Note: the PDK is modified. The flow below ran on ASAP7 with modified .lib files, in which the cells' delays, pin capacitances and power were randomly rescaled. The results are therefore not those of the original ASAP7. The other PDK files (.lef, .gds, wire RC) are unchanged.

<file path="src/rtl/nano_pkg.sv">
// nano_pkg: shared opcodes, ALU ops, sequencer states and the strobe bundle
package nano_pkg;
    localparam int OPC_W = 8;
    localparam int DATA_W = 8;
    typedef enum logic [OPC_W-1:0] {
        OP_NOP = 8'h00, OP_LDA = 8'h01, OP_STA = 8'h02, OP_ADD = 8'h03, OP_SUB = 8'h04,
        OP_AND = 8'h05, OP_JMP = 8'h06, OP_JZ = 8'h07, OP_JC = 8'h08, OP_HLT = 8'h0F
    } opcode_t;
    typedef enum logic [2:0] {ALU_PASS = 3'd0, ALU_ADD = 3'd1, ALU_SUB = 3'd2, ALU_AND = 3'd3} alu_op_t;
    typedef enum logic [2:0] {S_FETCH1, S_FETCH2, S_DECODE, S_EXEC, S_WB, S_HALT} state_t;
    typedef struct packed {
        logic    inc_pc;
        logic    load_pc;
        logic    addr_sel;
        logic    mem_we;
        logic    load_acc;
        alu_op_t alu_op;
        logic    halted;
        logic    illegal;
    } strobe_t;
    function automatic logic is_alu(input logic [OPC_W-1:0] op);
        return op inside {OP_LDA, OP_ADD, OP_SUB, OP_AND};
    endfunction
endpackage

</file>
<file path="src/rtl/ctrl_seq_if.sv">
// ctrl_seq_if: sequencer <-> datapath/memory control bundle
interface ctrl_seq_if import nano_pkg::*; ();
    logic              run;
    logic [DATA_W-1:0] mem_rdata;
    logic              z_flag;
    logic              c_flag;
    logic              inc_PC;
    logic              load_PC;
    logic [DATA_W-1:0] pc_target;
    logic              addr_sel;
    logic              mem_we;
    logic              load_ACC;
    alu_op_t           alu_op;
    logic              halted;
    logic              illegal;
    modport master (
        input  run, mem_rdata, z_flag, c_flag,
        output inc_PC, load_PC, pc_target, addr_sel, mem_we, load_ACC, alu_op, halted, illegal
    );
    modport slave (
        output run, mem_rdata, z_flag, c_flag,
        input  inc_PC, load_PC, pc_target, addr_sel, mem_we, load_ACC, alu_op, halted, illegal
    );
endinterface

</file>
<file path="src/rtl/ctrl_seq_decode.sv">
// ctrl_decode: state + IR + flags -> strobe bundle (pure combinational)
module ctrl_decode import nano_pkg::*; (
    input  state_t           state,
    input  logic [OPC_W-1:0] ir,
    input  logic             run,
    input  logic             z_flag,
    input  logic             c_flag,
    output strobe_t          strb
);
    logic exec, alu, legal, taken;
    always_comb begin
        exec = state == S_EXEC;
        alu = is_alu(ir);
        legal = alu || ir inside {OP_NOP, OP_STA, OP_JMP, OP_JZ, OP_JC, OP_HLT};
        taken = ir == OP_JMP || (ir == OP_JZ && z_flag) || (ir == OP_JC && c_flag);
        strb = '0;
        strb.inc_pc = (state == S_FETCH1 && run) || state == S_FETCH2;
        strb.load_pc = exec && taken;
        strb.addr_sel = exec && (alu || ir == OP_STA);
        strb.mem_we = exec && ir == OP_STA;
        strb.load_acc = state == S_WB;
        strb.alu_op = state != S_WB ? ALU_PASS : ir == OP_ADD ? ALU_ADD :
                      ir == OP_SUB ? ALU_SUB : ir == OP_AND ? ALU_AND : ALU_PASS;
        strb.halted = state == S_HALT;
        strb.illegal = exec && !legal;
    end
endmodule

</file>
<file path="src/rtl/ctrl_seq.sv">
// ctrl_seq: fetch/decode/execute sequencer holding IR and ARG, driving PC/memory/ACC strobes
module ctrl_seq import nano_pkg::*; (
    input logic        clk,
    input logic        reset,
    ctrl_seq_if.master bus
);
    state_t            state_q, state_d;
    logic [OPC_W-1:0]  ir_q, ir_d;
    logic [DATA_W-1:0] arg_q, arg_d;
    strobe_t           strb;
    ctrl_decode u_decode (
        .state  (state_q),
        .ir     (ir_q),
        .run    (bus.run),
        .z_flag (bus.z_flag),
        .c_flag (bus.c_flag),
        .strb   (strb)
    );
    always_ff @(posedge clk) begin
        if (reset) begin
            state_q <= S_FETCH1;
            ir_q <= '0;
            arg_q <= '0;
        end else begin
            state_q <= state_d;
            ir_q <= ir_d;
            arg_q <= arg_d;
        end
    end
    always_comb begin
        ir_d = state_q == S_FETCH2 ? bus.mem_rdata : ir_q;
        arg_d = state_q == S_DECODE ? bus.mem_rdata : arg_q;
        case (state_q)
            S_FETCH1: state_d = bus.run ? S_FETCH2 : S_FETCH1;
            S_FETCH2: state_d = S_DECODE;
            S_DECODE: state_d = S_EXEC;
            S_EXEC:   state_d = is_alu(ir_q) ? S_WB : ir_q == OP_HLT ? S_HALT : S_FETCH1;
            S_WB:     state_d = S_FETCH1;
            default:  state_d = state_q == S_HALT ? S_HALT : S_FETCH1;
        endcase
    end
    // reset silences every output, even a pending fetch strobe with run=1
    always_comb begin
        bus.inc_PC = !reset && strb.inc_pc;
        bus.load_PC = !reset && strb.load_pc;
        bus.addr_sel = !reset && strb.addr_sel;
        bus.mem_we = !reset && strb.mem_we;
        bus.load_ACC = !reset && strb.load_acc;
        bus.alu_op = reset ? ALU_PASS : strb.alu_op;
        bus.halted = !reset && strb.halted;
        bus.illegal = !reset && strb.illegal;
        bus.pc_target = reset ? '0 : arg_q;
    end
endmodule

</file>
<file path="src/flat_wrapper.sv">
// flat-port wrapper written by rule: the top's interface ports become plain ports
module ctrl_seq_flat import nano_pkg::*;
  (clk, reset, bus_run, bus_mem_rdata, bus_z_flag, bus_c_flag, bus_inc_PC, bus_load_PC, bus_pc_target, bus_addr_sel, bus_mem_we, bus_load_ACC, bus_alu_op, bus_halted, bus_illegal);
  ctrl_seq_if bus_i ();
  input logic clk;
  input logic reset;
  input wire logic [$bits(bus_i.run)-1:0] bus_run;
  input wire logic [$bits(bus_i.mem_rdata)-1:0] bus_mem_rdata;
  input wire logic [$bits(bus_i.z_flag)-1:0] bus_z_flag;
  input wire logic [$bits(bus_i.c_flag)-1:0] bus_c_flag;
  output wire logic [$bits(bus_i.inc_PC)-1:0] bus_inc_PC;
  output wire logic [$bits(bus_i.load_PC)-1:0] bus_load_PC;
  output wire logic [$bits(bus_i.pc_target)-1:0] bus_pc_target;
  output wire logic [$bits(bus_i.addr_sel)-1:0] bus_addr_sel;
  output wire logic [$bits(bus_i.mem_we)-1:0] bus_mem_we;
  output wire logic [$bits(bus_i.load_ACC)-1:0] bus_load_ACC;
  output wire logic [$bits(bus_i.alu_op)-1:0] bus_alu_op;
  output wire logic [$bits(bus_i.halted)-1:0] bus_halted;
  output wire logic [$bits(bus_i.illegal)-1:0] bus_illegal;
  assign bus_i.run = bus_run;
  assign bus_i.mem_rdata = bus_mem_rdata;
  assign bus_i.z_flag = bus_z_flag;
  assign bus_i.c_flag = bus_c_flag;
  assign bus_inc_PC = bus_i.inc_PC;
  assign bus_load_PC = bus_i.load_PC;
  assign bus_pc_target = bus_i.pc_target;
  assign bus_addr_sel = bus_i.addr_sel;
  assign bus_mem_we = bus_i.mem_we;
  assign bus_load_ACC = bus_i.load_ACC;
  assign bus_alu_op = bus_i.alu_op;
  assign bus_halted = bus_i.halted;
  assign bus_illegal = bus_i.illegal;
  ctrl_seq u_core (.clk(clk), .reset(reset), .bus(bus_i));
endmodule
</file>
<file path="config.mk">
export PLATFORM = asap7
export DESIGN_NAME = ctrl_seq_flat
export DESIGN_NICKNAME = d
export VERILOG_FILES = /design/src/rtl/nano_pkg.sv /design/src/rtl/ctrl_seq_if.sv /design/src/rtl/ctrl_seq_decode.sv /design/src/rtl/ctrl_seq.sv /design/src/flat_wrapper.sv
export SDC_FILE = /design/constraint.sdc
export NUM_CORES = 1
export LEC_CHECK = 0
export ABC_AREA = 1
export BC_NLDM_LIB_FILES = /design/modified/asap7sc7p5t_AO_RVT_FF_nldm_211120.lib /design/modified/asap7sc7p5t_INVBUF_RVT_FF_nldm_220122.lib /design/modified/asap7sc7p5t_OA_RVT_FF_nldm_211120.lib /design/modified/asap7sc7p5t_SIMPLE_RVT_FF_nldm_211120.lib /design/modified/asap7sc7p5t_SEQ_RVT_FF_nldm_220123.lib
export BUFFER_PORTS_ARGS = -buffer_cell BUFx2_ASAP7_75t_R
export CAP_MARGIN = 20
export CORE_MARGIN = 1
export CORE_UTILIZATION = 51
export CORNER = BC
export CTS_BUF_LIST = BUFx8_ASAP7_75t_R
export DETAILED_ROUTE_END_ITERATION = 16
export GPL_ROUTABILITY_DRIVEN = 0
export PLACE_DENSITY_LB_ADDON = 0.15
export SETUP_SLACK_MARGIN = 50.0
export SKIP_LAST_GASP = 1
export SLEW_MARGIN = 20
export SYNTH_ARGS = -nofsm -noshare
export SYNTH_HDL_FRONTEND = slang
export SYNTH_SLANG_ARGS = --single-unit
</file>
<file path="constraint.sdc">
# times in ps, capacitances in fF
create_clock -name clk -period 160 [get_ports clk]
set_clock_uncertainty 20 [all_clocks]
set_input_delay 0 -clock clk [delete_from_list [all_inputs] [get_ports clk]]
set_output_delay 0 -clock clk [all_outputs]
set_load 2 [all_outputs]
</file>
<file path="asap7_excerpts/config.mk">
# Excerpt of asap7/config.mk
# A value set with ?= is a default, which the design's own settings replace.
export DONT_USE_CELLS          = *x1p*_ASAP7* *xp*_ASAP7*
export DONT_USE_CELLS          += SDF* ICG*
export IO_PLACER_H             ?= M4
export IO_PLACER_V             ?= M5
export PLACE_DENSITY ?= 0.60
export MIN_ROUTING_LAYER       ?= M2
export MIN_CLK_ROUTING_LAYER   ?= M4
export MAX_ROUTING_LAYER       ?= M7
</file>
<file path="asap7_excerpts/tech.lef">
# Excerpt of asap7/lef/asap7_tech_1x_201209.lef
LAYER M2
  TYPE ROUTING ;
  DIRECTION HORIZONTAL ;
  WIDTH 0.018 ;
  PITCH 0.045 0.036 ;
END M2
LAYER M3
  TYPE ROUTING ;
  DIRECTION VERTICAL ;
  PITCH 0.036 ;
  WIDTH 0.018 ;
END M3
LAYER M4
  TYPE ROUTING ;
  DIRECTION HORIZONTAL ;
  PITCH 0.048 ;
  WIDTH 0.024 ;
END M4
LAYER M5
  TYPE ROUTING ;
  DIRECTION VERTICAL ;
  PITCH 0.048 ;
  WIDTH 0.024 ;
END M5
LAYER M6
  TYPE ROUTING ;
  DIRECTION HORIZONTAL ;
  PITCH 0.064 ;
  WIDTH 0.032 ;
END M6
LAYER M7
  TYPE ROUTING ;
  DIRECTION VERTICAL ;
  PITCH 0.064 ;
  WIDTH 0.032 ;
  TYPE ROUTING ;
  DIRECTION VERTICAL ;
END M7
# Excerpt of asap7/lef/asap7sc7p5t_28_R_1x_220121a.lef
SITE asap7sc7p5t
  CLASS CORE ;
  SIZE 0.054 BY 0.270 ;
END asap7sc7p5t
</file>
<file path="asap7_excerpts/setRC.tcl">
# Excerpt of asap7/setRC.tcl
# Resistance in kohm and capacitance in fF, per um of wire. Final timing uses extracted values instead.
set_layer_rc -layer M2 -resistance 4.62311E-02 -capacitance 1.84542E-01
set_layer_rc -layer M3 -resistance 3.63251E-02 -capacitance 1.53955E-01
set_layer_rc -layer M4 -resistance 2.03083E-02 -capacitance 1.89434E-01
set_layer_rc -layer M5 -resistance 1.93005E-02 -capacitance 1.71593E-01
set_layer_rc -layer M6 -resistance 1.18619E-02 -capacitance 1.76146E-01
set_layer_rc -layer M7 -resistance 1.25311E-02 -capacitance 1.47030E-01
set_wire_rc -signal -resistance 3.23151E-02 -capacitance 1.73323E-01
set_wire_rc -clock -resistance 5.13971E-02 -capacitance 1.44549E-01
</file>
<file path="asap7_excerpts/modified/cells.lib">
/* modified .lib (not the original values) */
/* Excerpt of the modified library that the flow read. It holds, for a selection of cell families,
   the type with the most instances after synthesis of run 1. It also covers part of the worst setup
   path after synthesis of run 1. Some of that path's arcs have their delay table, with only the
   index points near the path's slews and loads. Of an arc's conditions, only those that set its
   delay on the path are kept. Further tables are examples, with their first few index points only.
   All files have the units and conditions of the first. Other cells, attributes and tables are
   omitted. */
/* /design/modified/asap7sc7p5t_AO_RVT_FF_nldm_211120.lib (modified) */
library (asap7sc7p5t_AO_RVT_FF_nldm_211120) {
  delay_model : table_lookup;
  capacitive_load_unit (1,ff);
  leakage_power_unit : "1pW";
  time_unit : "1ps";
  voltage_unit : "1V";
  nom_voltage : 0.77;
  lu_table_template (delay_template_7x7_x1) {
    variable_1 : input_net_transition;
    variable_2 : total_output_net_capacitance;
  }
  power_lut_template (power_template_7x7_x1) {
    variable_1 : input_transition_time;
    variable_2 : total_output_net_capacitance;
  }
  cell (AOI21x1_ASAP7_75t_R) {
    area : 0.11664;
    leakage_power () {
      value : 124.421;
    }
    pin (Y) {
      direction : output;
      function : "(!A1 * !B) + (!A2 * !B)";
      max_capacitance : 23.04;
      timing () {
        related_pin : "B";
        timing_sense : negative_unate;
        timing_type : combinational;
        when : "(A1 * !A2)";
        cell_rise (delay_template_7x7_x1) {
          index_1 ("10, 20");
          index_2 ("0.36, 0.72, 1.44");
          values ( \
            "5.47402, 6.15032, 7.45457", \
            "6.87949, 7.78212, 9.4212" \
          );
        }
      }
      internal_power () {
        related_pin : "B";
        when : "(!A1 * !A2)";
        rise_power (power_template_7x7_x1) {
          index_1 ("5, 10");
          index_2 ("0.36, 0.72, 1.44");
          values ( \
            "0.35728, 0.36254, 0.368007", \
            "0.351267, 0.354186, 0.359334" \
          );
        }
      }
    }
    pin (A1) {
      direction : input;
      capacitance : 1.06622;
    }
    pin (A2) {
      direction : input;
      capacitance : 0.937202;
    }
    pin (B) {
      direction : input;
      capacitance : 1.06779;
    }
  }
}
/* /design/modified/asap7sc7p5t_INVBUF_RVT_FF_nldm_220122.lib (modified) */
library (asap7sc7p5t_INVBUF_RVT_FF_nldm_211120) {
  lu_table_template (delay_template_7x7_x1) {
    variable_1 : input_net_transition;
    variable_2 : total_output_net_capacitance;
  }
  cell (BUFx12f_ASAP7_75t_R) {
    area : 0.26244;
    pin (Y) {
      direction : output;
      function : "A";
      max_capacitance : 368.64;
      timing () {
        related_pin : "A";
        timing_sense : positive_unate;
        timing_type : combinational;
        cell_rise (delay_template_7x7_x1) {
          index_1 ("20, 40, 80");
          index_2 ("5.76, 11.52");
          values ( \
            "13.7271, 15.3599", \
            "16.6938, 18.3537", \
            "20.5174, 22.2656" \
          );
        }
      }
    }
    pin (A) {
      direction : input;
      capacitance : 2.49768;
    }
  }
  cell (BUFx3_ASAP7_75t_R) {
    area : 0.08748;
    leakage_power () {
      value : 147.425;
    }
    pin (Y) {
      direction : output;
      function : "A";
      max_capacitance : 92.16;
    }
    pin (A) {
      direction : input;
      capacitance : 0.665772;
    }
  }
  cell (INVx1_ASAP7_75t_R) {
    area : 0.04374;
    leakage_power () {
      value : 23.1575;
    }
    pin (Y) {
      direction : output;
      function : "!A";
      max_capacitance : 46.08;
    }
    pin (A) {
      direction : input;
      capacitance : 0.55381;
    }
  }
  cell (INVx5_ASAP7_75t_R) {
    area : 0.10206;
    pin (Y) {
      direction : output;
      function : "!A";
      max_capacitance : 184.32;
      timing () {
        related_pin : "A";
        timing_sense : negative_unate;
        timing_type : combinational;
        cell_rise (delay_template_7x7_x1) {
          index_1 ("40, 80");
          index_2 ("2.88, 5.76, 11.52");
          values ( \
            "10.3779, 13.8556, 19.3241", \
            "13.9681, 18.5569, 25.9795" \
          );
        }
      }
    }
    pin (A) {
      direction : input;
      capacitance : 2.61502;
    }
  }
}
/* /design/modified/asap7sc7p5t_OA_RVT_FF_nldm_211120.lib (modified) */
library (asap7sc7p5t_OA_RVT_FF_nldm_211120) {
  lu_table_template (delay_template_7x7_x1) {
    variable_1 : input_net_transition;
    variable_2 : total_output_net_capacitance;
  }
  cell (OA21x2_ASAP7_75t_R) {
    area : 0.10206;
    leakage_power () {
      value : 91.1626;
    }
    pin (Y) {
      direction : output;
      function : "(A1 * B) + (A2 * B)";
      max_capacitance : 92.16;
    }
    pin (A1) {
      direction : input;
      capacitance : 0.451401;
    }
    pin (A2) {
      direction : input;
      capacitance : 0.473398;
    }
    pin (B) {
      direction : input;
      capacitance : 0.464514;
    }
  }
  cell (OAI21x1_ASAP7_75t_R) {
    area : 0.11664;
    pin (Y) {
      direction : output;
      function : "(!A1 * !A2) + (!B)";
      max_capacitance : 46.08;
      timing () {
        related_pin : "A2";
        timing_sense : negative_unate;
        timing_type : combinational;
        cell_fall (delay_template_7x7_x1) {
          index_1 ("5, 10");
          index_2 ("0.72, 1.44");
          values ( \
            "6.20211, 7.70154", \
            "7.11029, 8.70911" \
          );
        }
      }
    }
    pin (A1) {
      direction : input;
      capacitance : 0.904623;
    }
    pin (A2) {
      direction : input;
      capacitance : 0.787612;
    }
    pin (B) {
      direction : input;
      capacitance : 1.00659;
    }
  }
}
/* /design/modified/asap7sc7p5t_SIMPLE_RVT_FF_nldm_211120.lib (modified) */
library (asap7sc7p5t_SIMPLE_RVT_FF_nldm_250407) {
  lu_table_template (delay_template_7x7) {
    variable_1 : input_net_transition;
    variable_2 : total_output_net_capacitance;
  }
  power_lut_template (power_template_7x7) {
    variable_1 : input_transition_time;
    variable_2 : total_output_net_capacitance;
  }
  cell (AND2x2_ASAP7_75t_R) {
    area : 0.08748;
    cell_leakage_power : 130.687;
    leakage_power () {
      value : 130.687;
    }
    pin (Y) {
      direction : output;
      function : "(A * B)";
      max_capacitance : 92.16;
      timing () {
        related_pin : "A";
        timing_sense : positive_unate;
        timing_type : combinational;
        cell_rise (delay_template_7x7) {
          index_1 ("5, 10");
          index_2 ("1.44, 2.88, 5.76");
          values ( \
            "12.4608, 14.5945, 18.2751", \
            "13.2926, 15.4242, 19.0999" \
          );
        }
      }
    }
    pin (A) {
      direction : input;
      capacitance : 0.41849;
    }
    pin (B) {
      direction : input;
      capacitance : 0.426988;
    }
  }
  cell (NAND2x1_ASAP7_75t_R) {
    area : 0.08748;
    cell_leakage_power : 51.8462;
    leakage_power () {
      value : 51.8462;
    }
    pin (Y) {
      direction : output;
      function : "(!A) + (!B)";
      max_capacitance : 46.08;
    }
    pin (A) {
      direction : input;
      capacitance : 1.04661;
    }
    pin (B) {
      direction : input;
      capacitance : 1.04813;
    }
  }
  cell (NAND2x2_ASAP7_75t_R) {
    area : 0.1458;
    pin (Y) {
      direction : output;
      function : "(!A) + (!B)";
      max_capacitance : 92.16;
      timing () {
        related_pin : "B";
        timing_sense : negative_unate;
        timing_type : combinational;
        cell_rise (delay_template_7x7) {
          index_1 ("10, 20, 40, 80");
          index_2 ("5.76, 11.52");
          values ( \
            "9.69553, 15.0681", \
            "12.0184, 17.4087", \
            "15.8343, 22.1521", \
            "21.3025, 29.6049" \
          );
        }
      }
    }
    pin (A) {
      direction : input;
      capacitance : 2.03612;
    }
    pin (B) {
      direction : input;
      capacitance : 2.15511;
    }
  }
  cell (NOR2x1_ASAP7_75t_R) {
    area : 0.08748;
    cell_leakage_power : 32.5698;
    leakage_power () {
      value : 32.5698;
    }
    pin (Y) {
      direction : output;
      function : "(!A * !B)";
      max_capacitance : 46.08;
      internal_power () {
        related_pin : "B";
        rise_power (power_template_7x7) {
          index_1 ("5, 10, 20");
          index_2 ("0.72, 1.44");
          values ( \
            "0.815888, 0.834743", \
            "0.794924, 0.810561", \
            "0.79122, 0.799154" \
          );
        }
      }
    }
    pin (A) {
      direction : input;
      capacitance : 0.762608;
    }
    pin (B) {
      direction : input;
      capacitance : 0.772933;
    }
  }
  cell (NOR2x2_ASAP7_75t_R) {
    area : 0.1458;
    pin (Y) {
      direction : output;
      function : "(!A * !B)";
      max_capacitance : 92.16;
      timing () {
        related_pin : "B";
        timing_sense : negative_unate;
        timing_type : combinational;
        cell_fall (delay_template_7x7) {
          index_1 ("5, 10, 20");
          index_2 ("2.88, 5.76, 11.52");
          values ( \
            "9.24961, 13.4311, 21.5738", \
            "11.0241, 15.2542, 23.454", \
            "13.8636, 18.8962, 27.2148" \
          );
        }
      }
    }
    pin (A) {
      direction : input;
      capacitance : 1.47582;
    }
    pin (B) {
      direction : input;
      capacitance : 1.55861;
    }
  }
  cell (OR3x1_ASAP7_75t_R) {
    area : 0.08748;
    cell_leakage_power : 63.3418;
    leakage_power () {
      value : 63.3418;
    }
    pin (Y) {
      direction : output;
      function : "(A) + (B) + (C)";
      max_capacitance : 46.08;
      timing () {
        related_pin : "A";
        timing_sense : positive_unate;
        timing_type : combinational;
        cell_rise (delay_template_7x7) {
          index_1 ("5, 10");
          index_2 ("0.72, 1.44, 2.88");
          values ( \
            "10.6845, 12.9107, 17.0834", \
            "12.1897, 14.4187, 18.5994" \
          );
        }
      }
    }
    pin (A) {
      direction : input;
      capacitance : 0.555641;
    }
    pin (B) {
      direction : input;
      capacitance : 0.521209;
    }
    pin (C) {
      direction : input;
      capacitance : 0.549328;
    }
  }
  cell (TIELOx1_ASAP7_75t_R) {
    area : 0.04374;
    cell_leakage_power : 2.25279;
    leakage_power () {
      value : 2.25279;
    }
    pin (L) {
      direction : output;
      function : "0";
    }
  }
}
/* /design/modified/asap7sc7p5t_SEQ_RVT_FF_nldm_220123.lib (modified) */
library (asap7sc7p5t_SEQ_RVT_FF_nldm_220123) {
  lu_table_template (delay_template_7x7) {
    variable_1 : input_net_transition;
    variable_2 : total_output_net_capacitance;
  }
  power_lut_template (passive_power_template_7x1) {
    variable_1 : input_transition_time;
  }
  cell (DFFHQNx1_ASAP7_75t_R) {
    area : 0.2916;
    leakage_power () {
      value : 132.614;
    }
    pin (QN) {
      direction : output;
      function : "IQN";
      max_capacitance : 46.08;
      timing () {
        related_pin : "CLK";
        timing_sense : non_unate;
        timing_type : rising_edge;
        cell_fall (delay_template_7x7) {
          index_1 ("5, 10, 20");
          index_2 ("2.88, 5.76");
          values ( \
            "51.1256, 62.0234", \
            "53.0069, 63.9034", \
            "56.34, 67.2402" \
          );
        }
      }
    }
    pin (CLK) {
      direction : input;
      capacitance : 0.407168;
      internal_power () {
        when : "(!D * !QN)";
        fall_power (passive_power_template_7x1) {
          index_1 ("5, 10, 20");
          values ( \
            "1.146, 1.13675, 1.12852" \
          );
        }
      }
    }
    pin (D) {
      direction : input;
      capacitance : 0.484653;
    }
    ff (IQN,IQNN) {
      clocked_on : "CLK";
      next_state : "!D";
    }
  }
}
</file>
Results with the modified .lib:
# ---- After elaboration in Yosys (flattened, before gate mapping)
# Cells that the tools add are included.
dict set report word_totals {
  wordCells 54
  rom_bits 0
  mem_count 0
  input_bits 13
  mem_bits_rw 0
  output_inout_bits 18
  latch_bits 0
  ff_bits 19
}
dict set report classes {
  mul 0
  magnitude_cmp 0
  bitwise_logic 0
  div_mod_pow 0
  reduce_logical 25
  n_mux 11
  n_eq_ne 15
  shift 0
  addsub 0
}
# cell count
set op_table {}
lappend op_table {{$eq 8x3->1 const B} 4}
lappend op_table {{$eq 8x2->1 const B} 2}
lappend op_table {{$eq 8x4->1 const B} 2}
lappend op_table {{$pmux 3 s5} 1}
lappend op_table {{$logic_and 1x1->1} 14}
lappend op_table {{$mux 2} 5}
lappend op_table {{$mux 3} 3}
lappend op_table {{$eq 8x1->1 const B} 1}
lappend op_table {{$logic_not 8->1} 1}
lappend op_table {{$mux 8} 1}
lappend op_table {{$eq 3x2->1 const B} 2}
lappend op_table {{$eq 3x3->1 const B} 2}
lappend op_table {{$reduce_bool 6->1} 1}
lappend op_table {{$logic_or 1x1->1} 5}
lappend op_table {{$reduce_bool 4->1} 1}
lappend op_table {{$eq 3x1->1 const B} 1}
lappend op_table {{$logic_not 3->1} 1}
lappend op_table {{$ne 3x3->1 const B} 1}
lappend op_table {{$logic_not 1->1} 2}
lappend op_table {{$mux 1} 1}

# ---- Depth between registers and ports, before layout
# Gate-level depths: netlist of run 1.
dict set report logic_depth {
  ltp_word 6
  ltp_mapped 7
  ltp_nobuf 7
}

# ---- Cells and area by module
# A second synthesis of run 1 with hierarchy kept.
dict set report unflattened {
  hier_cells 171
  hier_area_um2 20.441
}
# module cells_each area_each_um2 n_inst seq_area_each_um2
set modules_own_cells {}
lappend modules_own_cells {ctrl_seq 117 15.222 1 5.540}
lappend modules_own_cells {ctrl_decode 54 5.220 1 0.000}

# ---- Least setup slack after synthesis of run 1
# Ideal clock, no wire load.
dict set report synth_timing {
  kind {register to register}
  start {register u_core.state_q[1]}
  end {register u_core.ir_q[6]}
  arrival_ps 128.2
  path_buffers 1
  setup_slack_ps -6.8
  period_less_slack_ps 166.8
  required_ps 121.4
  path_stages_with_launch 7
  setup_ps 18.6
  path_cell_list {DFFHQNx1 INVx5 NOR2x2 NAND2x2 BUFx12f OAI21x1 AOI21x1}
}
dict set report synth_via {
  elab_chain_cells 1
}
# item line
set synth_lines {}
lappend synth_lines {{from (decl)} ctrl_seq.sv:7} ;# state_t state_q, state_d;
lappend synth_lines {{from (signal assigned)} ctrl_seq.sv:25} ;# state_q <= state_d;
lappend synth_lines {{$eq 3x1->1} ctrl_seq.sv:31} ;# ir_d = state_q == S_FETCH2 ? bus.mem_rdata : ir_q;
lappend synth_lines {{to (signal assigned)} ctrl_seq.sv:26} ;# ir_q <= ir_d;
lappend synth_lines {{to (decl)} ctrl_seq.sv:8} ;# logic [OPC_W-1:0] ir_q, ir_d;
# Every way passes these cells.
# A chain may end at the register's enable or synchronous reset.

# ---- Final worst setup path of run 1
dict set report layout_timing {
  start {register u_core.ir_q[5]}
  end {output bus_mem_we}
}
dict set report layout_via {
  elab_chain_cells 3
}
# item line
set layout_lines {}
lappend layout_lines {{$eq 8x2->1} ctrl_seq_decode.sv:20} ;# strb.mem_we = exec && ir == OP_STA;
lappend layout_lines {{$logic_and 1x1->1} ctrl_seq_decode.sv:20}
lappend layout_lines {{$logic_and 1x1->1} ctrl_seq.sv:47} ;# bus.mem_we = !reset && strb.mem_we;
lappend layout_lines {{to (decl)} flat_wrapper.sv:15} ;# output wire logic [$bits(bus_i.mem_we)-1:0] bus_mem_we;
# Every way passes these cells.

# ---- Use of the excerpt's cells after synthesis of run 1
# cell count total_area_um2
set synth_cells_by_type {}
lappend synth_cells_by_type {AOI21x1 24 2.799}
lappend synth_cells_by_type {NOR2x1 21 1.837}
lappend synth_cells_by_type {DFFHQNx1 19 5.540}
lappend synth_cells_by_type {NAND2x1 17 1.487}
lappend synth_cells_by_type {INVx1 13 0.569}
lappend synth_cells_by_type {OA21x2 9 0.919}
lappend synth_cells_by_type {OAI21x1 8 0.933}
lappend synth_cells_by_type {BUFx3 5 0.437}
lappend synth_cells_by_type {NAND2x2 2 0.292}
lappend synth_cells_by_type {BUFx12f 1 0.262}
lappend synth_cells_by_type {NOR2x2 1 0.146}
lappend synth_cells_by_type {INVx5 1 0.102}
lappend synth_cells_by_type {AND2x2 1 0.087}
lappend synth_cells_by_type {OR3x1 1 0.087}
lappend synth_cells_by_type {TIELOx1 1 0.044}
lappend synth_cells_by_type {{types not in the excerpt (6)} 19 2.158}
lappend synth_cells_by_type {{all cells} 143 17.700}

# ---- Cell delays on the worst setup path before layout of run 1
# Ideal clock, no wire load.
dict set report synth_launch {
  kind {register to register}
  launch_clock_arrival_ps 0.0
}
# cell arc edge_in_out input_slew_ps load_fF cell_delay_ps out_arrival_ps
set synth_path_arcs {}
lappend synth_path_arcs {DFFHQNx1 CLK->QN rise->fall 0.0 4.96 57.1 57.1}
lappend synth_path_arcs {INVx5 A->Y fall->rise 42.4 5.15 13.4 70.5}
lappend synth_path_arcs {NOR2x2 B->Y rise->fall 16.2 3.20 13.3 83.8}
lappend synth_path_arcs {NAND2x2 B->Y fall->rise 24.6 8.00 15.1 98.9}
lappend synth_path_arcs {BUFx12f A->Y rise->rise 24.7 9.33 15.4 114.3}
lappend synth_path_arcs {OAI21x1 A2->Y rise->fall 8.3 1.07 7.6 121.9}
lappend synth_path_arcs {AOI21x1 B->Y fall->rise 13.8 0.48 6.3 128.2}
dict set report synth_path_end {
  arrival_ps 128.2
  required_ps 121.4
  setup_slack_ps -6.8
}

Results with the modified .lib:
==> flow_summary.html, run 1 <==
<table>
<tr><th>Metric</th><th>Value</th></tr>
<tr><th colspan="2">Setup path</th></tr>
<tr><td>Critical path launch point</td><td>u_core.ir_q[5]$_SDFFE_PP0P_</td></tr>
<tr><td>Critical Path Max Stage Delay</td><td>51 ps</td></tr>
<tr><td>Startpoint Class</td><td>flop</td></tr>
<tr><td>Max FO, Critical Path</td><td>8</td></tr>
<tr><td>CP dominant cell by count</td><td>INVx2_ASAP7_75t_R</td></tr>
<tr><td>Data arrival, critical path</td><td>155 ps</td></tr>
<tr><td>Minimum setup slack among reg-to-reg paths</td><td>-3 ps</td></tr>
<tr><td>End point of the critical path</td><td>bus_mem_we</td></tr>
<tr><td>Critical register-to-register path endpoint</td><td>u_core.arg_q[2]$_SDFFE_PP0P_</td></tr>
<tr><td>Category of the worst setup path capture point</td><td>output port</td></tr>
<tr><td>Master of the slowest instance on the critical path</td><td>DFFHQNx1_ASAP7_75t_R</td></tr>
<tr><td>Category of the most critical setup path</td><td>flop to output port</td></tr>
<tr><td>Launch point of the worst reg-to-reg path</td><td>u_core.state_q[2]$_SDFF_PP0_</td></tr>
<tr><td>Required arrival time at the worst endpoint</td><td>140 ps</td></tr>
<tr><td>CP cell instances</td><td>NAND2x1, INVx2, NAND2x2, NOR2x2, NAND3x1, INVx2, BUFx2</td></tr>
<tr><td>Reg2Reg Depth</td><td>8</td></tr>
<tr><th colspan="2">STA</th></tr>
<tr><td>Upper clock frequency limit</td><td>5.71 GHz</td></tr>
<tr><td>Number of hold violations in the final report</td><td>0</td></tr>
<tr><td>Worst setup slack after layout</td><td>-15.1 ps</td></tr>
<tr><td>Worst hold-check slack</td><td>0.679 ps</td></tr>
<tr><td>Worst slew slack as a fraction of its limit</td><td>87.5%</td></tr>
<tr><td>Transition time at the pin with the least slew margin</td><td>40.0 ps</td></tr>
<tr><td>Time the final worst path needs with I/O delays and setup</td><td>175 ps</td></tr>
<tr><td>Total negative slack</td><td>-119 ps</td></tr>
<tr><td>Final Setup Violations</td><td>16</td></tr>
<tr><td>Total count of max-transition violations in the final report</td><td>0</td></tr>
<tr><td>Unrepaired setup endpoints after global routing</td><td>true</td></tr>
<tr><td>Part of the cycle the worst path needs</td><td>109%</td></tr>
<tr><th colspan="2">Clock network</th></tr>
<tr><td>Insertion delay of the later-clocked pin in the worst-skew pair</td><td>29 ps</td></tr>
<tr><td>Htree depth</td><td>1</td></tr>
<tr><td>CTS sink count</td><td>19</td></tr>
<tr><td>Max clock buf depth</td><td>2</td></tr>
<tr><td>Clock-pin slew on the worst setup and hold paths</td><td>9 ps</td></tr>
<tr><td>CTS tree</td><td>done</td></tr>
<tr><td>Cell chosen for the clock root</td><td>BUFx8_ASAP7_75t_R</td></tr>
<tr><td>CTS buffer count</td><td>3</td></tr>
<tr><th colspan="2">Routing</th></tr>
<tr><td>Final antenna-violating net count</td><td>0</td></tr>
<tr><td>Wire length on M2</td><td>149 um</td></tr>
<tr><td>Via count of the routed design</td><td>1,571</td></tr>
<tr><td>Drt drc</td><td>0</td></tr>
<tr><td>Routed wire length</td><td>430 um</td></tr>
<tr><td>Initial drt markers</td><td>15</td></tr>
<tr><td>WL M3</td><td>230 um</td></tr>
<tr><td>Ratio of routed vias to standard cells</td><td>5.42</td></tr>
<tr><td>Router iterations before antenna repair</td><td>2</td></tr>
<tr><td>Wire length per cell after detailed routing</td><td>1.48 um</td></tr>
<tr><td>Detail Route M4 WL</td><td>29 um</td></tr>
<tr><th colspan="2">Die</th></tr>
<tr><td>IO Count</td><td>31</td></tr>
<tr><td>Core ar.</td><td>33.1 um2</td></tr>
<tr><td>FP Rows</td><td>21</td></tr>
<tr><td>Die outline height</td><td>7.89 um</td></tr>
<tr><td>Floorplan die area</td><td>62.3 um2</td></tr>
<tr><td>Initial cell density of the core</td><td>53.5%</td></tr>
<tr><td>Horizontal die dimension</td><td>7.89 um</td></tr>
<tr><th colspan="2">Placement</th></tr>
<tr><td>Worst setup slack before clock tree synthesis</td><td>1.75 ps</td></tr>
<tr><td>Placed wire-length estimate after detailed placement</td><td>242 um</td></tr>
<tr><td>Number of port buffers</td><td>29</td></tr>
<tr><td>Instance area after placement</td><td>21.3 um2</td></tr>
<tr><th colspan="2">Power and ir drop</th></tr>
<tr><td>Leak pwr</td><td>0.0204 uW</td></tr>
<tr><td>Cell internal pwr</td><td>656 uW</td></tr>
<tr><td>Reg power frac</td><td>40.3%</td></tr>
<tr><td>Max VDD drop</td><td>0.0215 V</td></tr>
<tr><td>Sw Ratio</td><td>20.7%</td></tr>
<tr><td>Proportion of power drawn by combinational gates</td><td>34.7%</td></tr>
<tr><td>P_sw</td><td>171 uW</td></tr>
<tr><td>Power after layout</td><td>828 uW</td></tr>
<tr><td>Clock power frac</td><td>25.0%</td></tr>
<tr><td>Power per Cell Area</td><td>28,300 nW/um2</td></tr>
<tr><th colspan="2">Cells and area</th></tr>
<tr><td>Non-Filler Cell Area, Final</td><td>29.2 um2</td></tr>
<tr><td>Number of diodes</td><td>0</td></tr>
<tr><td>Ratio of cells with drive above 1 in the final layout</td><td>64.1%</td></tr>
<tr><td>Area added between synthesis and finish</td><td>65.2%</td></tr>
<tr><td>Number of nets in the final layout</td><td>262</td></tr>
<tr><th colspan="2">Yosys</th></tr>
<tr><td>Cell taking the most area after synthesis</td><td>DFFHQNx1_ASAP7_75t_R</td></tr>
<tr><td>Count of distinct cell types in the synthesized netlist</td><td>21</td></tr>
<tr><td>Syn avg cell area</td><td>0.124 um2</td></tr>
<tr><td>Flop and latch count out of synthesis</td><td>19</td></tr>
<tr><td>Post-synth net total</td><td>156</td></tr>
<tr><td>Sequential share of the synthesized area</td><td>31.3%</td></tr>
<tr><td>Area contributors post-synth</td><td>DFFHQNx1_ASAP7_75t_R, AOI21x1_ASAP7_75t_R, NOR2x1_ASAP7_75t_R</td></tr>
<tr><td>Portion of synthesized cell area occupied by the leading cell type</td><td>31.3%</td></tr>
<tr><td>Top_reg_cell synth</td><td>DFFHQNx1_ASAP7_75t_R</td></tr>
<tr><td>Post-synthesis instance area</td><td>17.7 um2</td></tr>
<tr><td>Most used standard cell by instance count after synthesis</td><td>AOI21x1_ASAP7_75t_R</td></tr>
<tr><td>Number of warning messages in the yosys log</td><td>1</td></tr>
<tr><td>Async set-reset flop share out of synthesis</td><td>0%</td></tr>
<tr><td>Leading cell types by count after synthesis</td><td>AOI21x1_ASAP7_75t_R, NOR2x1_ASAP7_75t_R, DFFHQNx1_ASAP7_75t_R, NAND2x1_ASAP7_75t_R, INVx1_ASAP7_75t_R</td></tr>
<tr><td>Cells after Synth</td><td>143</td></tr>
<tr><th colspan="2">Global route</th></tr>
<tr><td>Vias in the first global route</td><td>1,545</td></tr>
<tr><td>Largest net degree at the start of global routing</td><td>20</td></tr>
<tr><td>Wire length of the first global-routing pass</td><td>661 um</td></tr>
<tr><td>Total global routing track utilization</td><td>8.53%</td></tr>
<tr><td>Total gr overflow</td><td>0</td></tr>
<tr><th colspan="2">Outcome</th></tr>
<tr><td>Result of the run</td><td>complete, but fails checks</td></tr>
<tr><td>Violations in the final reports</td><td>setup timing</td></tr>
<tr><th colspan="2">Hold path</th></tr>
<tr><td>Path category of the worst min-delay check</td><td>input pin to flop</td></tr>
<tr><th colspan="2">Run</th></tr>
<tr><td>Maxcap violations</td><td>0</td></tr>
</table>
==> through the flow <==
step / instances / util, %
2_1_floorplan: 143 / -
3_3_place_gp: 213 / 64.5
3_5_place_dp: 213 / 64.5
4_1_cts: 282 / 85.6
5_1_grt: 290 / 88.4
6_report: 290 / 88.4
==> worst max-delay path, delay by kind of cell, from the launching register on <==
family	cells	cell delay [ps]
DFF	1	51
and+or+nand+nor	4	47
buffers and inverters	3	25
==> kinds of logic after synthesis <==
logic type,synth area share (%)
AO/OA/AOI/OAI,27.3
flip-flops,31.3
AND/OR/NAND/NOR,30.9
buffers and inverters,10.3
other,0.247
==> worst min path at each step <==
stage	from	to	slack, ps	cells after the start
after floorplan	bus_mem_rdata[0]	u_core.ir_q[0]$_SDFFE_PP0P_	-22	2
after global placement	bus_mem_rdata[6]	u_core.ir_q[6]$_SDFFE_PP0P_	-9	3
after detailed placement	bus_mem_rdata[5]	u_core.ir_q[5]$_SDFFE_PP0P_	-9	3
after CTS	bus_mem_rdata[6]	u_core.ir_q[6]$_SDFFE_PP0P_	0.05	7
after global routing	bus_mem_rdata[2]	u_core.ir_q[2]$_SDFFE_PP0P_	2	7
final	bus_mem_rdata[2]	u_core.ir_q[2]$_SDFFE_PP0P_	0.7	7
==> sequential cells by signal, indices dropped and copies added (netlist names) <==
| register | flops |
|---|---|
| u_core.arg_q | 8 |
| u_core.ir_q | 8 |
| u_core.state_q | 3 |
==> routing by layer <==
| layer | vias up | share of wire (%) | GRT usage, % |
|---|---|---|---|
| M7 | - | 0 | 0 |
| M6 | 0 | 0 | 0 |
| M5 | 0 | 4.7 | 3.39 |
| M4 | 20 | 6.7 | 1.88 |
| M3 | 81 | 53 | 19.0 |
| M2 | 808 | 35 | 17.0 |
| M1 | 662 | - | - |
==> cell usage in the layout (no fill, tap or decap), types with 2 or more instances in the layout <==
master / Yosys / routed
BUFx8_ASAP7_75t_R: 0 / 3
OA21x2_ASAP7_75t_R: 9 / 9
NAND2x1_ASAP7_75t_R: 17 / 13
BUFx6f_ASAP7_75t_R: 0 / 7
NAND2x2_ASAP7_75t_R: 2 / 7
INVx5_ASAP7_75t_R: 1 / 2
NAND3x1_ASAP7_75t_R: 8 / 7
INVx2_ASAP7_75t_R: 4 / 13
AO21x1_ASAP7_75t_R: 2 / 2
DFFHQNx1_ASAP7_75t_R: 19 / 15
AOI21x1_ASAP7_75t_R: 24 / 24
BUFx2_ASAP7_75t_R: 3 / 53
DFFHQNx2_ASAP7_75t_R: 0 / 4
NOR2x2_ASAP7_75t_R: 1 / 9
BUFx4f_ASAP7_75t_R: 0 / 3
OAI21x1_ASAP7_75t_R: 8 / 8
INVx1_ASAP7_75t_R: 13 / 4
BUFx3_ASAP7_75t_R: 5 / 46
NOR2x1_ASAP7_75t_R: 21 / 13
==> power by group through the flow <==
stage          registers (uW)  logic, uW  clock network [uW]
2_1_floorplan             341        143                   0
3_3_place_gp              343        161                   0
3_5_place_dp              344        163                   0
4_1_cts                   334        266                 206
5_1_grt                   334        295                 211
6_report                  334        287                 207
==> timing repair <==
action                                 CTS  global route
endpoints found under the hold margin   19             0
setup endpoints to repair               36            36
pin swaps                               31            21
setup buffers                           23             8
gates resized for setup                 40             7
hold buffers                            40             0
cloned                                   2             0
==> cell type report <==
cell class / count / area, um2
Tie cell: 1 / 0.0437
Clock buffer: 3 / 0.525
Inverter: 18 / 1.08
Clock inverter: 1 / 0.0583
Timing Repair Buffer: 109 / 9.26
Tap cell: 42 / 1.22
Fill cell: 108 / 3.82
Sequential cell: 19 / 5.60
Multi-Input combinational cell: 97 / 11.5
Note: power is estimated with default switching activity, not from simulation.
==> inputs of run 2 (changes only) <==
--- a/config.mk
+++ b/config.mk
@@ -7,7 +7,7 @@
 export LEC_CHECK = 0
 export ABC_AREA = 1
 export BC_NLDM_LIB_FILES = /design/modified/asap7sc7p5t_AO_RVT_FF_nldm_211120.lib /design/modified/asap7sc7p5t_INVBUF_RVT_FF_nldm_220122.lib /design/modified/asap7sc7p5t_OA_RVT_FF_nldm_211120.lib /design/modified/asap7sc7p5t_SIMPLE_RVT_FF_nldm_211120.lib /design/modified/asap7sc7p5t_SEQ_RVT_FF_nldm_220123.lib
-export BUFFER_PORTS_ARGS = -buffer_cell BUFx2_ASAP7_75t_R
+export BUFFER_PORTS_ARGS = -buffer_cell BUFx4_ASAP7_75t_R
 export CAP_MARGIN = 20
 export CORE_MARGIN = 1
 export CORE_UTILIZATION = 51
Results with the modified .lib:
==> run 2 against run 1 <==
The flow finishes with violations (hold timing, setup timing); final cell count is 1.4% higher; clock-buffer cell count stayed put; non-clock buffer count is 4 higher; maximum frequency is 1.7% lower; sequential power hardly changed; global-route usage is 0.073 points lower; combinational power is 7% higher; utilization is 2.7 points higher; critical endpoint unchanged.
==> flow_summary.html, run 2 (synthesis results as in run 1) <==
<table>
<tr><th>Metric</th><th>Value</th></tr>
<tr><th colspan="2">Clock network</th></tr>
<tr><td>CTS tree</td><td>done</td></tr>
<tr><td>Max clock buf depth</td><td>2</td></tr>
<tr><td>CTS sink count</td><td>19</td></tr>
<tr><td>Insertion delay of the later-clocked pin in the worst-skew pair</td><td>29 ps</td></tr>
<tr><td>Cell chosen for the clock root</td><td>BUFx8_ASAP7_75t_R</td></tr>
<tr><td>CTS buffer count</td><td>3</td></tr>
<tr><td>Htree depth</td><td>1</td></tr>
<tr><td>Clock-pin slew on the worst setup and hold paths</td><td>9 ps</td></tr>
<tr><th colspan="2">Power and ir drop</th></tr>
<tr><td>Leak pwr</td><td>0.0218 uW</td></tr>
<tr><td>Power after layout</td><td>847 uW</td></tr>
<tr><td>Power per Cell Area</td><td>28,100 nW/um2</td></tr>
<tr><td>Max VDD drop</td><td>0.0219 V</td></tr>
<tr><th colspan="2">Die</th></tr>
<tr><td>Floorplan die area</td><td>62.3 um2</td></tr>
<tr><td>IO Count</td><td>31</td></tr>
<tr><td>Die outline height</td><td>7.89 um</td></tr>
<tr><td>Core ar.</td><td>33.1 um2</td></tr>
<tr><td>Initial cell density of the core</td><td>53.5%</td></tr>
<tr><td>FP Rows</td><td>21</td></tr>
<tr><td>Horizontal die dimension</td><td>7.89 um</td></tr>
<tr><th colspan="2">Routing</th></tr>
<tr><td>Routed wire length</td><td>525 um</td></tr>
<tr><td>Via count of the routed design</td><td>1,683</td></tr>
<tr><td>Initial drt markers</td><td>9</td></tr>
<tr><td>Final antenna-violating net count</td><td>0</td></tr>
<tr><td>Ratio of routed vias to standard cells</td><td>5.72</td></tr>
<tr><td>Wire length per cell after detailed routing</td><td>1.79 um</td></tr>
<tr><td>Drt drc</td><td>0</td></tr>
<tr><td>Router iterations before antenna repair</td><td>3</td></tr>
<tr><th colspan="2">STA</th></tr>
<tr><td>Transition time at the pin with the least slew margin</td><td>36.7 ps</td></tr>
<tr><td>Worst setup slack after layout</td><td>-18.1 ps</td></tr>
<tr><td>Worst hold-check slack</td><td>-1.61 ps</td></tr>
<tr><td>Total count of max-transition violations in the final report</td><td>0</td></tr>
<tr><td>Number of hold violations in the final report</td><td>1</td></tr>
<tr><td>Final Setup Violations</td><td>18</td></tr>
<tr><td>Worst slew slack as a fraction of its limit</td><td>88.5%</td></tr>
<tr><td>Part of the cycle the worst path needs</td><td>111%</td></tr>
<tr><td>Unrepaired setup endpoints after global routing</td><td>true</td></tr>
<tr><td>Upper clock frequency limit</td><td>5.62 GHz</td></tr>
<tr><td>Time the final worst path needs with I/O delays and setup</td><td>178 ps</td></tr>
<tr><th colspan="2">Cells and area</th></tr>
<tr><td>Number of diodes</td><td>0</td></tr>
<tr><td>Registers with the most flip-flops</td><td>u_core.arg_q x8, u_core.ir_q x8, u_core.state_q x3</td></tr>
<tr><td>Most common cell after layout, fill and taps aside</td><td>BUFx2_ASAP7_75t_R</td></tr>
<tr><td>Number of nets in the final layout</td><td>266</td></tr>
<tr><td>Area added between synthesis and finish</td><td>70.3%</td></tr>
<tr><td>Number of standard cells in the final layout excluding fillers</td><td>294</td></tr>
<tr><td>Commonest non-fill, non-tap cells in the layout</td><td>BUFx2_ASAP7_75t_R, BUFx3_ASAP7_75t_R, AOI21x1_ASAP7_75t_R</td></tr>
<tr><td>Non-Filler Cell Area, Final</td><td>30.2 um2</td></tr>
<tr><td>Ratio of cells with drive above 1 in the final layout</td><td>63.1%</td></tr>
<tr><th colspan="2">Setup path</th></tr>
<tr><td>Logic depth of the worst path, buffers included</td><td>6</td></tr>
<tr><td>Minimum setup slack among reg-to-reg paths</td><td>-4 ps</td></tr>
<tr><td>Category of the most critical setup path</td><td>flop to output port</td></tr>
<tr><td>CP dominant cell by count</td><td>INVx2_ASAP7_75t_R</td></tr>
<tr><td>Critical Path Max Stage Delay</td><td>54 ps</td></tr>
<tr><td>Max FO, Critical Path</td><td>3</td></tr>
<tr><td>Category of the worst setup path capture point</td><td>output port</td></tr>
<tr><td>Launch point of the worst reg-to-reg path</td><td>u_core.state_q[1]$_SDFF_PP0_</td></tr>
<tr><td>Critical register-to-register path endpoint</td><td>u_core.arg_q[2]$_SDFFE_PP0P_</td></tr>
<tr><td>Reg2Reg Depth</td><td>7</td></tr>
<tr><td>End point of the critical path</td><td>bus_mem_we</td></tr>
<tr><td>Kind of cell adding the most delay to the critical path</td><td>flip-flops</td></tr>
<tr><td>Critical path launch point</td><td>u_core.state_q[1]$_SDFF_PP0_</td></tr>
<tr><td>CP cell instances</td><td>NOR2x1, NAND2x2, INVx2, NAND3x1, INVx2, BUFx4</td></tr>
<tr><td>Master of the slowest instance on the critical path</td><td>DFFHQNx2_ASAP7_75t_R</td></tr>
<tr><td>Data arrival, critical path</td><td>158 ps</td></tr>
<tr><td>Startpoint Class</td><td>flop</td></tr>
<tr><td>Buf/Inv on CP</td><td>3</td></tr>
<tr><td>Required arrival time at the worst endpoint</td><td>140 ps</td></tr>
<tr><th colspan="2">Global route</th></tr>
<tr><td>Largest net degree at the start of global routing</td><td>24</td></tr>
<tr><td>Total global routing track utilization</td><td>8.45%</td></tr>
<tr><td>Wire length of the first global-routing pass</td><td>660 um</td></tr>
<tr><td>Vias in the first global route</td><td>1,510</td></tr>
<tr><td>Total gr overflow</td><td>0</td></tr>
<tr><th colspan="2">Placement</th></tr>
<tr><td>Inst Count DP</td><td>215</td></tr>
<tr><td>Number of port buffers</td><td>29</td></tr>
<tr><td>Worst setup slack before clock tree synthesis</td><td>4.16 ps</td></tr>
<tr><td>Placed wire-length estimate after detailed placement</td><td>238 um</td></tr>
<tr><td>Instance area after placement</td><td>22.3 um2</td></tr>
<tr><th colspan="2">Outcome</th></tr>
<tr><td>Violations in the final reports</td><td>hold timing, setup timing</td></tr>
<tr><td>Result of the run</td><td>complete, but fails checks</td></tr>
<tr><th colspan="2">Run</th></tr>
<tr><td>Maxcap violations</td><td>0</td></tr>
<tr><th colspan="2">Hold path</th></tr>
<tr><td>Path category of the worst min-delay check</td><td>input pin to flop</td></tr>
</table>
run 2: per-layer routing:
metal / routed length, um / GRT usage [%] / part of all wire, % / vias to the layer above
M3: 306 / 19.7 / 58 / 78
M4: 26 / 1.81 / 5.0 / 27
M5: 23 / 2.52 / 4.4 / 0
M2: 168 / 16.6 / 32 / 907
M1: - / - / - / 671
M7: 0 / 0 / 0 / -
M6: 0 / 0 / 0 / 0
run 2: power by group:
part / switching [uW] / internal, uW
Combinational: 108 / 198
Sequential: 12.0 / 321
Clock: 54.3 / 153
run 2: tightest hold or removal path: stages:
cell and delay, ps:
BUFx4_ASAP7_75t_R 19, BUFx2_ASAP7_75t_R 17, NOR2x2_ASAP7_75t_R 11, AND3x1_ASAP7_75t_R 11
run 2: cell type report:
type | count | area, um2
multi-input combinational | 97 | 11.2
timing repair buffer | 113 | 10.5
sequential | 19 | 5.60
fill | 105 | 2.92
tap | 42 | 1.22
inverter | 18 | 1.02
clock buffer | 3 | 0.525
clock inverter | 1 | 0.0583
tie | 1 | 0.0437
run 2: how the worst min path moves through the flow:
| stage | startpoint | endpoint | slack (ps) | cells past startpoint |
|---|---|---|---|---|
| after floorplan | bus_mem_rdata[0] | u_core.ir_q[0]$_SDFFE_PP0P_ | -22 | 2 |
| after global placement | bus_mem_rdata[7] | u_core.ir_q[7]$_SDFFE_PP0P_ | -5 | 3 |
| after detailed placement | bus_mem_rdata[7] | u_core.ir_q[7]$_SDFFE_PP0P_ | -5 | 3 |
| after CTS | reset | u_core.state_q[2]$_SDFF_PP0_ | -30 | 2 |
| after global routing | reset | u_core.state_q[1]$_SDFF_PP0_ | -0.4 | 4 |
| final | reset | u_core.state_q[1]$_SDFF_PP0_ | -2 | 4 |
run 2: metrics by stage:
step / setup TNS (ps) / utilization [%]
after floorplan: -6.45 / -
after global placement: 0 / 67.5
after detailed placement: 0 / 67.5
after CTS: -107 / 85.7
after global routing: -219 / 91.2
final: -152 / 91.2
run 2: what timing repair did:
item,CTS,global route
hold buffers,34,7
endpoints found under the hold margin,19,11
endpoints found under the setup margin,36,36
setup buffers,22,10
cloned,1,1
pin swaps,21,26
gates resized for setup,30,14
==> inputs of run 3 (changes only) <==
--- a/config.mk
+++ b/config.mk
@@ -10,7 +10,7 @@
 export BUFFER_PORTS_ARGS = -buffer_cell BUFx4_ASAP7_75t_R
 export CAP_MARGIN = 20
 export CORE_MARGIN = 1
-export CORE_UTILIZATION = 51
+export CORE_UTILIZATION = 50
 export CORNER = BC
 export CTS_BUF_LIST = BUFx8_ASAP7_75t_R
 export DETAILED_ROUTE_END_ITERATION = 16
@@ -21,4 +21,6 @@
 export SLEW_MARGIN = 20
 export SYNTH_ARGS = -nofsm -noshare
 export SYNTH_HDL_FRONTEND = slang
+export SYNTH_HIERARCHICAL = 1
+export SYNTH_MINIMUM_KEEP_SIZE = 0
 export SYNTH_SLANG_ARGS = --single-unit
Results with the modified .lib:
==> run 3 against run 2 <==
The run ends with setup timing unresolved; die area up 13%; critical path type unchanged; synthesized area up 15%; critical path depth up 2; clock-buffer cell count unchanged; synthesized cell count up 20%; global-route usage up 1.9 points; total power up 3.9%; critical endpoint is now bus_load_PC; setup slack worse by 13 ps; highest routed layer unchanged; wire length up 9.3%; design area up 13%; sequential share of layout area down 2.2 points.
==> flow_summary.html, run 3 <==
<table>
<tr><th>Metric</th><th>Value</th></tr>
<tr><th colspan="2">Yosys</th></tr>
<tr><td>Cell taking the most area after synthesis</td><td>DFFHQNx1_ASAP7_75t_R</td></tr>
<tr><td>Area contributors post-synth</td><td>DFFHQNx1_ASAP7_75t_R, AOI21x1_ASAP7_75t_R, OAI21x1_ASAP7_75t_R</td></tr>
<tr><td>Count of distinct cell types in the synthesized netlist</td><td>25</td></tr>
<tr><td>Cells after Synth</td><td>171</td></tr>
<tr><td>Post-synth net total</td><td>184</td></tr>
<tr><td>Area fraction in compound gates after synthesis</td><td>28.1%</td></tr>
<tr><td>Flop and latch count out of synthesis</td><td>19</td></tr>
<tr><td>Arithmetic-cell share of the synthesized area counting full adders, half adders and majority gates</td><td>0%</td></tr>
<tr><td>Portion of synthesized cell area occupied by the leading cell type</td><td>27.1%</td></tr>
<tr><td>Post-synthesis xor/xnor area fraction</td><td>0%</td></tr>
<tr><td>Most used standard cell by instance count after synthesis</td><td>AOI21x1_ASAP7_75t_R</td></tr>
<tr><td>Syn avg cell area</td><td>0.120 um2</td></tr>
<tr><td>Simple-gate share of the synthesized area</td><td>32.0%</td></tr>
<tr><td>Async set-reset flop share out of synthesis</td><td>0%</td></tr>
<tr><td>Number of warning messages in the yosys log</td><td>34</td></tr>
<tr><td>Leading cell types by count after synthesis</td><td>AOI21x1_ASAP7_75t_R, INVx1_ASAP7_75t_R, NAND2x1_ASAP7_75t_R, DFFHQNx1_ASAP7_75t_R</td></tr>
<tr><td>Top_reg_cell synth</td><td>DFFHQNx1_ASAP7_75t_R</td></tr>
<tr><td>Sequential share of the synthesized area</td><td>27.1%</td></tr>
<tr><td>Post-synthesis instance area</td><td>20.4 um2</td></tr>
<tr><td>Main combinational cell family by area after synthesis</td><td>simple AND/OR/NAND/NOR gates</td></tr>
<tr><th colspan="2">Setup path</th></tr>
<tr><td>Category of the worst setup path capture point</td><td>output port</td></tr>
<tr><td>Required arrival time at the worst endpoint</td><td>140 ps</td></tr>
<tr><td>Launch point of the worst reg-to-reg path</td><td>u_core/state_q[1]$_SDFF_PP0_</td></tr>
<tr><td>Critical path launch point</td><td>u_core/ir_q[3]$_SDFFE_PP0P_</td></tr>
<tr><td>Max FO, Critical Path</td><td>6</td></tr>
<tr><td>Category of the most critical setup path</td><td>flop to output port</td></tr>
<tr><td>Data arrival, critical path</td><td>172 ps</td></tr>
<tr><td>Startpoint Class</td><td>flop</td></tr>
<tr><th colspan="2">Clock network</th></tr>
<tr><td>CTS tree</td><td>done</td></tr>
<tr><td>Htree depth</td><td>1</td></tr>
<tr><td>CTS sink count</td><td>19</td></tr>
<tr><td>Insertion delay of the later-clocked pin in the worst-skew pair</td><td>29 ps</td></tr>
<tr><td>Max clock buf depth</td><td>2</td></tr>
<tr><td>Clock-pin slew on the worst setup and hold paths</td><td>10 ps</td></tr>
<tr><td>Cell chosen for the clock root</td><td>BUFx8_ASAP7_75t_R</td></tr>
<tr><td>CTS buffer count</td><td>3</td></tr>
<tr><th colspan="2">Outcome</th></tr>
<tr><td>Violations in the final reports</td><td>setup timing</td></tr>
<tr><td>Result of the run</td><td>complete, but fails checks</td></tr>
<tr><th colspan="2">Global route</th></tr>
<tr><td>Total gr overflow</td><td>0</td></tr>
<tr><td>Total global routing track utilization</td><td>10.3%</td></tr>
<tr><td>Largest net degree at the start of global routing</td><td>27</td></tr>
<tr><td>Vias in the first global route</td><td>1,935</td></tr>
<tr><td>Wire length of the first global-routing pass</td><td>888 um</td></tr>
<tr><th colspan="2">Cells and area</th></tr>
<tr><td>Number of nets in the final layout</td><td>307</td></tr>
<tr><td>Number of standard cells in the final layout excluding fillers</td><td>339</td></tr>
<tr><td>Non-Filler Cell Area, Final</td><td>34.0 um2</td></tr>
<tr><td>Total area of multi-input combinational cells</td><td>12.9 um2</td></tr>
<tr><td>Most common cell after layout, fill and taps aside</td><td>BUFx3_ASAP7_75t_R</td></tr>
<tr><td>Area added between synthesis and finish</td><td>66.4%</td></tr>
<tr><td>Commonest non-fill, non-tap cells in the layout</td><td>BUFx3_ASAP7_75t_R, BUFx2_ASAP7_75t_R, AOI21x1_ASAP7_75t_R</td></tr>
<tr><td>Filler cells</td><td>125</td></tr>
<tr><td>Ratio of cells with drive above 1 in the final layout</td><td>57.7%</td></tr>
<tr><td>Registers with the most flip-flops</td><td>u_core/arg_q x8, u_core/ir_q x8, u_core/state_q x3</td></tr>
<tr><td>Register Area</td><td>5.57 um2</td></tr>
<tr><td>Number of diodes</td><td>0</td></tr>
<tr><th colspan="2">Placement</th></tr>
<tr><td>Number of port buffers</td><td>29</td></tr>
<tr><td>Inst Count DP</td><td>260</td></tr>
<tr><td>Instance area after placement</td><td>25.9 um2</td></tr>
<tr><td>Placed wire-length estimate after detailed placement</td><td>283 um</td></tr>
<tr><th colspan="2">Power and ir drop</th></tr>
<tr><td>Max VDD drop</td><td>0.0120 V</td></tr>
<tr><td>Leak pwr</td><td>0.0265 uW</td></tr>
<tr><td>Power per Cell Area</td><td>25,900 nW/um2</td></tr>
<tr><th colspan="2">Run</th></tr>
<tr><td>Maxcap violations</td><td>0</td></tr>
<tr><th colspan="2">Die</th></tr>
<tr><td>IO Count</td><td>31</td></tr>
<tr><td>Initial cell density of the core</td><td>52.1%</td></tr>
<tr><td>Die outline height</td><td>8.39 um</td></tr>
<tr><td>Horizontal die dimension</td><td>8.39 um</td></tr>
<tr><td>Core ar.</td><td>39.2 um2</td></tr>
<tr><td>FP Rows</td><td>23</td></tr>
<tr><td>Floorplan die area</td><td>70.4 um2</td></tr>
<tr><th colspan="2">Routing</th></tr>
<tr><td>Router iterations before antenna repair</td><td>2</td></tr>
<tr><td>Drt drc</td><td>0</td></tr>
<tr><td>Via count of the routed design</td><td>1,924</td></tr>
<tr><td>Routed wire length</td><td>574 um</td></tr>
<tr><td>Final antenna-violating net count</td><td>0</td></tr>
<tr><td>Wire length per cell after detailed routing</td><td>1.69 um</td></tr>
<tr><td>Initial drt markers</td><td>20</td></tr>
<tr><td>Ratio of routed vias to standard cells</td><td>5.68</td></tr>
<tr><th colspan="2">STA</th></tr>
<tr><td>Worst slew slack as a fraction of its limit</td><td>74.2%</td></tr>
<tr><td>Total count of max-transition violations in the final report</td><td>0</td></tr>
<tr><td>Upper clock frequency limit</td><td>5.22 GHz</td></tr>
<tr><td>Final Setup Violations</td><td>15</td></tr>
<tr><td>Part of the cycle the worst path needs</td><td>120%</td></tr>
<tr><td>Number of hold violations in the final report</td><td>0</td></tr>
<tr><td>Transition time at the pin with the least slew margin</td><td>82.7 ps</td></tr>
<tr><td>Worst hold-check slack</td><td>5.76 ps</td></tr>
<tr><td>Worst setup slack after layout</td><td>-31.5 ps</td></tr>
<tr><td>Total negative slack</td><td>-243 ps</td></tr>
<tr><td>Time the final worst path needs with I/O delays and setup</td><td>192 ps</td></tr>
<tr><td>Unrepaired setup endpoints after global routing</td><td>true</td></tr>
<tr><th colspan="2">Hold path</th></tr>
<tr><td>Launch point of the worst hold path</td><td>bus_mem_rdata[4]</td></tr>
<tr><td>Path category of the worst min-delay check</td><td>input pin to flop</td></tr>
</table>
==> run 3: changes by cell type in the layout (fill, tap and decap cells not counted), sizes merged, moves of 2 or more <==
cell    delta
AND2      +10
OA21       -9
OAI21      +9
INV       +12
NAND2      +6
BUF       +11
AOI211     +2
NAND3      -2
==> run 3: path summary, 6_finish.rpt <==
| kind | end | slack [ps] | cells past startpoint |
|---|---|---|---|
| worst max register to register | u_core/state_q[0]$_SDFF_PP0_ | -3 | 7 |
| worst min-delay path | u_core/arg_q[4]$_SDFFE_PP0P_ | 6 | 7 |
| worst min register to register | u_core/arg_q[1]$_SDFFE_PP0P_ | 29 | 2 |
| worst max-delay path | bus_load_PC | -32 | 8 |
==> run 3: cell type report <==
class	count	share of cell area, %
Multi-Input combinational cell	115	37.8
Timing Repair Buffer	124	35.1
Sequential cell	19	16.4
Inverter	30	4.93
Tap cell	46	3.94
Clock buffer	3	1.54
Clock inverter	1	0.171
Tie cell	1	0.129
==> run 3: per-layer routing <==
layer,share of wire (%),up-vias,wire (um),track usage (%)
M7,0,-,0,0
M6,0,0,0,0
M5,3.0,0,17,2.14
M4,6.6,23,38,2.52
M3,58,105,332,25.7
M2,32,1016,186,18.9
M1,-,780,-,-
==> run 3: where the power goes <==
group	internal (uW)	leakage, uW	switching [uW]
Combinational	216	0.0231	123
Clock	153	0.000539	58.0
Sequential	319	0.00280	10.6
==> run 3: worst max-delay path, stage by stage, from the launching register on <==
cell and delay (ps):
DFFHQNx1_ASAP7_75t_R 50, INVx2_ASAP7_75t_R 19, NOR2x2_ASAP7_75t_R 17, NAND2x1_ASAP7_75t_R 10
NOR2x2_ASAP7_75t_R 9, AOI22x1_ASAP7_75t_R 9, AOI21x1_ASAP7_75t_R 5, AND2x2_ASAP7_75t_R 12
BUFx6f_ASAP7_75t_R 11
==> run 3: per-stage QoR <==
step / util, % / total power, uW / setup slack, ps
final: 86.7 / 880 / -31.5
after global routing: 86.7 / 890 / -36.9
after CTS: 84.4 / 851 / -28.3
after detailed placement: 66.0 / 556 / -7.66
after global placement: 66.0 / 553 / -5.65
after floorplan: - / 493 / -2.62
==> run 3: logic make-up after synthesis <==
group                  after synthesis
AO/OA/AOI/OAI                       48
buffers and inverters               38
flip-flops                          19
other                                1
AND/OR/NAND/NOR                     65
==> run 3: repair_timing <==
action,4_1_cts,5_1_grt
resized for setup,46,4
setup buffers,25,9
gates cloned,2,0
endpoints found under the hold margin,19,0
pin swaps,29,9
endpoints found under the setup margin,36,36
hold buffers,39,0
